**src/rtl/tt_check_pkg.sv**
```systemverilog
// Shared types and helpers for the truth-table checker slice.
package tt_check_pkg;

  typedef enum logic [1:0] {
    IDLE  = 2'd0,
    DRIVE = 2'd1,
    DONE  = 2'd2
  } tt_state_e;

  function automatic int unsigned clog2(input int unsigned value);
    int unsigned result;
    result = 0;
    while ((64'd1 << result) < 64'(value)) result++;
    return result;
  endfunction

endpackage

```
**src/rtl/truth_table_checker_dwell_timer.sv**
```systemverilog
// Free-running dwell counter with synchronous clear; tick marks the last dwell cycle.
module dwell_timer
  import tt_check_pkg::*;
#(
  parameter int unsigned DWELL = 100
) (
  input  logic clk,
  input  logic rst,
  input  logic clear,
  output logic tick
);

  localparam int unsigned CW = clog2(DWELL + 1);
  localparam logic [CW-1:0] LAST = CW'(DWELL - 1);

  logic [CW-1:0] count_q, count_d;

  always_comb begin
    count_d = count_q + CW'(1);
    if (clear) count_d = '0;
  end

  always_ff @(posedge clk) begin
    if (rst) count_q <= '0;
    else     count_q <= count_d;
  end

  assign tick = (count_q == LAST);

endmodule

```
**config.mk**
```make
export PLATFORM = ihp-sg13g2
export DESIGN_NAME = dwell_timer
export DESIGN_NICKNAME = d
export VERILOG_FILES = /design/src/rtl/tt_check_pkg.sv /design/src/rtl/truth_table_checker_dwell_timer.sv
export SDC_FILE = /design/constraint.sdc
export NUM_CORES = 1
export LEC_CHECK = 0
export ABC_AREA = 1
export BUFFER_PORTS_ARGS = -buffer_cell sg13g2_buf_2
export CORE_AREA = 35 35 98 101
export DETAILED_ROUTE_END_ITERATION = 8
export DIE_AREA = 0 0 133 136
export SYNTH_ARGS = -nofsm -noshare
export SYNTH_HDL_FRONTEND = slang
export SYNTH_SLANG_ARGS = --single-unit
export TNS_END_PERCENT = 30
```
**constraint.sdc**
```tcl
create_clock -name clk -period 0.9 [get_ports clk]
set_clock_uncertainty 0.05 [all_clocks]
set_input_delay 0.045 -clock clk [delete_from_list [all_inputs] [get_ports clk]]
set_output_delay 0.045 -clock clk [all_outputs]
set_load 0.01 [all_outputs]
```
Yosys cells after proc, flatten, opt, wreduce, memory -nomap -nowiden
Index checks and enable logic that the tools add are counted.
- add/subtract/negate cells: 1
- equal/unequal tests: 1
- reductions and logical operators: 1
- operator list (kind ; number):
    $add 7x1->7 const B ; 1
    $eq 7x7->1 const B ; 1
    $reduce_or 2->1 ; 1
- register bits: 7
- output and inout bits: 1
- word-level logic and storage cells: 4

Longest topological paths before layout
Gate-level depths: netlist of the first run.
- depth after elaboration: 1
- depth in mapped cells: 5
- depth with buffers taken out: 5

Worst setup path after synthesis of the first run
No wires, ideal clock.
- path type: register -> register
- start: reg count_q[0]
- end: reg count_q[6]
- library setup time: 0.119 ns
- data arrival time: 0.630 ns
- slack: 0.101 ns
- stages on the path, launching flop included: 6
- path buffers: 0
- cells stage by stage: dfrbpq_1 -> nand2_2 -> nor3_2 -> nand3_1 -> nand2b_2 -> nor2b_2
- cells in the longest elaborated chain, start to end: 1
- ends and longest elaborated chain (element ; RTL line ; text):
    start, declared ; truth_table_checker_dwell_timer.sv:16 ; logic [CW-1:0] count_q, count_d;
    start signal, assigned ; truth_table_checker_dwell_timer.sv:25 ; else count_q <= count_d;
    $add 7x1->7 ; truth_table_checker_dwell_timer.sv:19 ; count_d = count_q + CW'(1);
Every way passes these cells.
A chain may end at the register's enable or synchronous reset.

Worst setup path after layout of the first run
- start: reg count_q[0]
- end: reg count_q[5]
Same word-level chain as after synthesis.

==> results_dict.tcl, run 1 <==
set metrics [dict create \
    worst_slew_pin_slew_ps 219 \
    drv_fanout 0 \
    ys_top_cells_by_area "dfrbpq_1 58%, nor2_1 11%, nor3_1 4.6%" \
    r2r_end "count_q[5]" \
    cts_hold_buf 0 \
    ios 4 \
    dr.pass1.iters 4 \
    hold_class "in -> reg" \
    cp_max_fo 4 \
    insertion_delay_ps 150 \
    gp_congestion 0.453 \
    power_switching_mw 0.0849 \
    power_density_nw_per_um2 767 \
    combPwrFrac_pct 2.8 \
    syn_avg_cell_area_um2 16.5 \
    synth_area_um2 595 \
    cts_tree "done" \
    overflow 0 \
    dp.cells 45 \
    fin_crit_sh_pct 97.8 \
    die_w_um 133 \
    fin_cells 56 \
    cpMostUsedCell "nand2_2" \
    taps 0 \
    critPathLaunch "count_q[0]" \
    rrSetupSlack_ps 20 \
    grt_max_degree 6 \
    rows 16 \
    synth_comb_area_leader "simple AND/OR/NAND/NOR gates" \
    cts_max_level 1 \
    antenna_found_initial 0 \
    drc_errors 0 \
    p_int_mw 0.501 \
    synthSimpleGateAreaFrac_pct 36.0 \
    synth-compound-area-share_pct 1.52 \
    synth.most_common_cell "nor2_1" \
    syn_to_final_growth_pct 28.4 \
    pwr-share-clk_pct 24.2 \
    clk_pin_slew_ps 50 \
    yosysWarnings 1 \
    status "completed" \
    stdcell_area_um2 764 \
    p_seq_share_pct 73.0 \
    grt_pass1_vias 252 \
    synth_commonest_cells "9 x nor2_1, 7 x dfrbpq_1, 4 x inv_1" \
    synth_xor_area_share_pct 0 \
    final-seq-area_um2 350 \
    wirelength_um 1040 \
    worstSetupStartpointType "flop" \
    synth_top_area_share_pct 57.6 \
    timing.final.hold_violations 0 \
    wl_metal3_um 379 \
    reg_top3 "count_q (7)" \
    yosysSeqAreaShare_pct 57.6 \
    crit_required_ps 890 \
    synth_top_cell_by_area "dfrbpq_1" \
    drtIter0Drc 7 \
    max_freq_ghz 1.14 \
    p_leak_nw 190 \
    crit_path_end_kind "flop" \
    port_buffers 3 \
    nets 60 \
    routedWlPerCell_um 18.5 \
    p_total_mw 0.586 \
    grt_pass1_wl_um 1460 \
    r2r_cells 6 \
    rsz0062_at_grt "true" \
    core-area_um2 3800 \
    cts_sinks 7 \
    dieHeight_um 136 \
    clock_path_buffers 2 \
    r2r_start "count_q[0]" \
    max_flop_register "count_q" \
    p_sw_share_pct 14.5 \
    whs_ps 85.0 \
    cts-root-buf "buf_2" \
    drt-vias-per-instance 5.09 \
    grt_use_total_pct 0.791 \
    slowest_stage "dfrbpq_2" \
    drive_above_1_share_pct 28.6 \
    arrival_ps 870 \
    ir_drop_mv 3.42 \
    vias 285 \
    fill_cells 281 \
    synthMuxAreaShare_pct 0 \
    hpwl_um 724 \
    cp-endpoint "count_q[5]" \
    route.metal4.wl_um 14 \
    ys.flop_type "dfrbpq_1" \
    worstSetupPathType "reg -> reg" \
    crit_chain "nand2_2 -> nor3_2 -> nand3_1 -> buf_1 -> nand2_2 -> nor2_2" \
    syn-instance-count 36 \
    yosys_register_bits 7 \
    max_stage_delay_ps 200 \
    placed_area_um2 666 \
    max-cap-violations 0 \
    start_util_pct 15.6 \
    synth_cell_types 16 \
    largest_reg_flops 7 \
    drt-metal2-wl_um 642 \
    drv_slew 0 \
    die_area_um2 18100 \
    detail-route-antenna-nets 0 \
    slew_headroom_pct 91.3 \
    cts-buffers-inserted 3 \
    layout_min_cycle_time_ps 880 \
    multi_input_area_um2 230 \
    holdPathStages 4 \
    setup_viol 0 \
    antenna_cells 0 \
]
==> worst min-delay path by stage <==
stage	start	endpoint	slack, ps
after floorplan	clear	count_q[5]	140
after global placement	count_q[0]	count_q[0]	220
after detailed placement	count_q[0]	count_q[0]	220
after CTS	clear	count_q[4]	80
after global routing	rst	count_q[5]	90
final	clear	count_q[5]	80
==> layout by cell type (no fill, tap or decap), types with 2 or more instances in the layout <==
cell type,n
nand2_2,2
nor2_1,8
buf_2,6
buf_1,7
tiehi,7
dfrbpq_1,3
dfrbpq_2,4
nor3_1,3
inv_1,5
==> power by group through the flow <==
stage	combinational, mW	clock [mW]	sequential (mW)
6_report	0.0164	0.142	0.427
5_1_grt	0.0188	0.161	0.426
4_1_cts	0.0136	0.146	0.425
3_5_place_dp	0.0136	0	0.431
3_3_place_gp	0.0133	0	0.431
2_1_floorplan	0.00894	0	0.431
==> through the flow <==
step,setup slack (ps),TNS (ps),util [%]
floorplan,101,0,-
global placement,45.4,0,17.5
detailed placement,10.9,0,17.5
CTS,2.34,0,18.6
global route,-66.9,-144,20.1
finish,19.6,0,20.1
==> cell families after synthesis <==
family                 count (synthesis)
AOI/OAI and AO/OA                      1
buffers and inverters                  4
DFF                                    7
other                                  1
and+or+nand+nor                       23
==> layer usage <==
layer | track usage, % | vias up | share of wire, %
Metal1 | - | 153 | -
Metal2 | 1.80 | 128 | 62
Metal3 | 1.33 | 4 | 37
Metal4 | 0.101 | 0 | 1.4
Metal5 | 0 | - | 0
==> cell type report <==
type | instances | area share (%)
Clock buffer | 3 | 3.56
Clock inverter | 1 | 0.713
Inverter | 4 | 2.85
Multi-Input combinational cell | 24 | 30.2
Sequential cell | 7 | 45.8
Tie cell | 7 | 6.65
Timing Repair Buffer | 10 | 10.2
==> critical path, delay by kind of cell, from the launching register on <==
kind / cells / cell delay [ps]
DFF: 1 / 200
and+or+nand+nor: 5 / 410
buffers and inverters: 1 / 110
==> what timing repair did <==
action	4_1_cts	5_1_grt
setup buffers	1	6
pin swaps	2	3
setup endpoints to repair	1	3
resized for setup	0	6
gates cloned	0	0
Note: power is estimated with default switching activity, not from simulation.
==> run 2, diff against run 1 <==
--- a/config.mk
+++ b/config.mk
@@ -10,6 +10,7 @@
 export CORE_AREA = 35 35 98 101
 export DETAILED_ROUTE_END_ITERATION = 8
 export DIE_AREA = 0 0 133 136
+export PLACE_DENSITY = 0.3
 export SYNTH_ARGS = -nofsm -noshare
 export SYNTH_HDL_FRONTEND = slang
 export SYNTH_SLANG_ARGS = --single-unit
==> constraint.sdc (replaced) <==
create_clock -name clk -period 0.95 [get_ports clk]
set_clock_uncertainty 0.05 [all_clocks]
set_input_delay 0.0475 -clock clk [delete_from_list [all_inputs] [get_ports clk]]
set_output_delay 0.0475 -clock clk [all_outputs]
set_load 0.01 [all_outputs]
==> results_dict.tcl, run 2 (same netlist as run 1, synthesis figures left out) <==
set metrics [dict create \
    drv_slew 0 \
    holdPathStages 4 \
    max_stage_delay_ps 200 \
    clock_path_buffers 2 \
    insertion_delay_ps 150 \
    grt_use_total_pct 0.869 \
    start_util_pct 15.6 \
    clk_pin_slew_ps 50 \
    crit_required_ps 940 \
    layout_commonest_cell "nor2_1" \
    ir_drop_mv 1.72 \
    cp_max_fo 5 \
    final_util_pct 18.8 \
    detail-route-antenna-nets 0 \
    routedWlPerCell_um 18.1 \
    fin_crit_sh_pct 90.9 \
    dpl_worst_slack_ps 86.8 \
    wirelength_um 923 \
    worstSetupPathType "reg -> reg" \
    syn_to_final_growth_pct 19.8 \
    slowest_stage "dfrbpq_1" \
    p_leak_nw 191 \
    drc_errors 0 \
    nets 55 \
    p_total_mw 0.552 \
    r2r_end "count_q[6]" \
    r2r_cells 5 \
    fin_cells 51 \
    whs_ps 90.6 \
    max_freq_ghz 1.16 \
    overflow 0 \
    slew_headroom_pct 93.9 \
    cts-buffers-inserted 3 \
    port_buffers 3 \
    arrival_ps 850 \
    worstSetupStartpointType "flop" \
    cts_max_level 1 \
    crit_path_end_kind "flop" \
    cts_sinks 7 \
    reg_top3 "count_q (7)" \
    max_flop_register "count_q" \
    hpwl_um 737 \
    cts_hold_buf 0 \
    hold_start "clear" \
    die_w_um 133 \
    grt_pass1_vias 279 \
    cts_setup_buffers 0 \
    worst_hold_path.endpoint "count_q[3]" \
    rows 16 \
    drive_above_1_share_pct 19.6 \
    setup_ws_ps 86.7 \
    setup_viol 0 \
    stdcell_area_um2 713 \
    drt-vias-per-instance 4.80 \
    worst_slew_pin_slew_ps 153 \
    grt_pass1_wl_um 1530 \
    ctsResizeCount 0 \
    dieHeight_um 136 \
    r2r_start "count_q[2]" \
    hold_class "in -> reg" \
    die_area_um2 18100 \
    grt_max_degree 6 \
    cts-root-buf "buf_2" \
    rsz0062_at_grt "false" \
    drtIter0Drc 16 \
    layout_min_cycle_time_ps 863 \
    antenna_found_initial 0 \
    fin_setup_tns_ps 0 \
    layout_common_cells "9 x nor2_1, 7 x dfrbpq_1, 7 x tiehi" \
    dp.cells 47 \
    vias 245 \
    core-area_um2 3800 \
    antenna_cells 0 \
    rrSetupSlack_ps 90 \
    gp_congestion 0.453 \
    status "completed" \
    fill_cells 292 \
    timing.final.hold_violations 0 \
    largest_reg_flops 7 \
    ios 4 \
    dr.pass1.iters 2 \
    cts_tree "done" \
    max-cap-violations 0 \
    taps 0 \
    crit_chain "inv_1 -> nor3_2 -> nand3_1 -> nand2b_2 -> nor2b_2" \
    placed_area_um2 680 \
    power_density_nw_per_um2 774 \
    drv_fanout 0 \
]
==> run 2: critical path: cells and delay by family (launching register included) <==
| kind | cells | cell delay (ps) |
|---|---|---|
| and+or+nand+nor | 4 | 460 |
| DFF | 1 | 200 |
| buffers and inverters | 1 | 60 |
==> run 2: layer usage <==
layer | wire [um] | track usage, % | share of wire [%]
Metal2 | 470 | 1.85 | 51
Metal3 | 452 | 1.64 | 49
Metal4 | 0 | 0 | 0
Metal5 | 0 | 0 | 0
==> run 2: area by class of cell <==
type | count | area [um^2] | area share, %
inverters | 4 | 21.8 | 3.05
flip-flops and latches | 7 | 343 | 48.1
tie cells | 7 | 50.8 | 7.12
clock buffers | 3 | 27.2 | 3.82
multi-input cells | 24 | 223 | 31.3
repair buffers | 5 | 41.7 | 5.85
clock inverters | 1 | 5.44 | 0.763
==> run 2: worst max path at each step <==
stage / end / start / slack [ps] / depth (start not counted)
6_report: count_q[6] / count_q[2] / 90 / 5
5_1_grt: count_q[6] / count_q[2] / 9 / 5
4_1_cts: tick / count_q[0] / 80 / 4
3_5_place_dp: count_q[6] / count_q[2] / 90 / 5
3_3_place_gp: count_q[6] / count_q[2] / 90 / 5
2_1_floorplan: count_q[6] / count_q[0] / 150 / 5
==> run 2: where the power goes <==
part	total [mW]	switching [mW]	internal (mW)
Combinational	0.0137	0.00860	0.00505
Sequential	0.403	0.00167	0.401
Clock	0.136	0.0699	0.0655
==> run 3, diff against run 2 <==
--- a/config.mk
+++ b/config.mk
@@ -10,7 +10,7 @@
 export CORE_AREA = 35 35 98 101
 export DETAILED_ROUTE_END_ITERATION = 8
 export DIE_AREA = 0 0 133 136
-export PLACE_DENSITY = 0.3
+export PLACE_DENSITY = 0.36
 export SYNTH_ARGS = -nofsm -noshare
 export SYNTH_HDL_FRONTEND = slang
 export SYNTH_SLANG_ARGS = --single-unit
==> results_dict.tcl, run 3 (same netlist as run 1, synthesis figures left out) <==
set metrics [dict create \
    status "completed" \
    grt_pass1_wl_um 1430 \
    layout_common_cells "9 x nor2_1, 7 x tiehi, 6 x buf_2, 6 x dfrbpq_1, 5 x inv_1" \
    ios 4 \
    drt-vias-per-instance 4.77 \
    grt_max_degree 6 \
    routedWlPerCell_um 17.1 \
    fin_cells 53 \
    dpl_worst_slack_ps 70.1 \
    nets 57 \
    hpwl_um 689 \
    worstSetupStartpointType "flop" \
    cts_tree "done" \
    dp.cells 45 \
    gp_congestion 0.453 \
    wirelength_um 906 \
    drtIter0Drc 9 \
    die_w_um 133 \
    ir_drop_mv 3.28 \
    overflow 0 \
    die_area_um2 18100 \
    cts-root-buf "buf_2" \
    layout_min_cycle_time_ps 889 \
    arrival_ps 880 \
    syn_to_final_growth_pct 22.6 \
    dieHeight_um 136 \
    antenna_cells 0 \
    rsz0062_at_grt "true" \
    drv_fanout 0 \
    start_util_pct 15.6 \
    crit_required_ps 940 \
    core-area_um2 3800 \
    insertion_delay_ps 150 \
    cts_sinks 7 \
    setup_viol 0 \
    worst_slew_pin_slew_ps 160 \
    grt_pass1_vias 269 \
    dr.pass1.iters 2 \
    reg_top3 "count_q (7)" \
    vias 253 \
    cts_max_level 1 \
    largest_reg_flops 7 \
    layout_commonest_cell "nor2_1" \
    hold_class "in -> reg" \
    antenna_found_initial 0 \
    drc_errors 0 \
    worstSetupPathType "reg -> reg" \
    timing.final.hold_violations 0 \
    grt_use_total_pct 0.764 \
    max-cap-violations 0 \
    detail-route-antenna-nets 0 \
    power_density_nw_per_um2 759 \
    crit_path_end_kind "flop" \
    slew_headroom_pct 93.6 \
    max_freq_ghz 1.12 \
    drive_above_1_share_pct 20.8 \
    clk_pin_slew_ps 50 \
    cp_max_fo 5 \
    fill_cells 280 \
    taps 0 \
    cts-buffers-inserted 3 \
    p_leak_nw 192 \
    max_flop_register "count_q" \
    setup_ws_ps 60.7 \
    port_buffers 3 \
    fin_crit_sh_pct 93.6 \
    cts_hold_buf 0 \
    rows 16 \
    drv_slew 0 \
    clock_path_buffers 2 \
]
==> run 3: what timing repair did <==
action,4_1_cts,5_1_grt
gates resized for setup,0,1
setup buffers,0,4
endpoints found under the hold margin,0,0
setup endpoints to repair,0,1
==> run 3: layout make-up <==
cell class,instances,area (um^2),area share [%]
Tie cell,7,50.8,6.97
Timing Repair Buffer,7,56.2,7.71
Clock inverter,1,5.44,0.746
Multi-Input combinational cell,24,223,30.6
Clock buffer,3,27.2,3.73
Sequential cell,7,345,47.3
Inverter,4,21.8,2.99
==> run 3: power by group <==
part | internal (mW) | switching (mW) | total (mW)
combinational | 0.00456 | 0.00871 | 0.0133
sequential | 0.402 | 0.00162 | 0.404
clock | 0.0656 | 0.0709 | 0.137
==> run 3: worst max-delay path, cell delays in order, from the launching register on <==
cell and delay, ps:
dfrbpq_1 200, nand2_2 80, nor3_2 160, nand3_1 150, nand2b_2 50, nor2b_2 90
==> run 3: routing by layer <==
metal | GRT usage (%) | wire, um | share of wire [%] | vias up
Metal1 | - | - | - | 148
Metal2 | 1.65 | 481 | 53 | 105
Metal3 | 1.43 | 424 | 47 | 0
Metal4 | 0 | 0 | 0 | 0
Metal5 | 0 | 0 | 0 | -
==> run 3: metrics by stage <==
step	total power [mW]	util, %	hold WS (ps)	cell area, um^2	TNS (ps)
floorplan	0.417	-	138	639	0
global placement	0.421	17.5	223	666	0
detailed placement	0.421	17.5	224	666	0
CTS	0.558	18.4	65.0	699	0
global route	0.577	19.2	79.4	729	-6.47
finish	0.553	19.2	62.0	729	0
==> run 3: final timing paths <==
| check | startpoint | to | slack (ps) | cells after the start |
|---|---|---|---|---|
| setup / recovery | count_q[1] | count_q[6] | 60 | 5 |
| setup reg to reg | count_q[1] | count_q[6] | 60 | 5 |
| hold reg to reg | count_q[0] | count_q[0] | 220 | 1 |
| hold / removal | clear | count_q[4] | 60 | 4 |
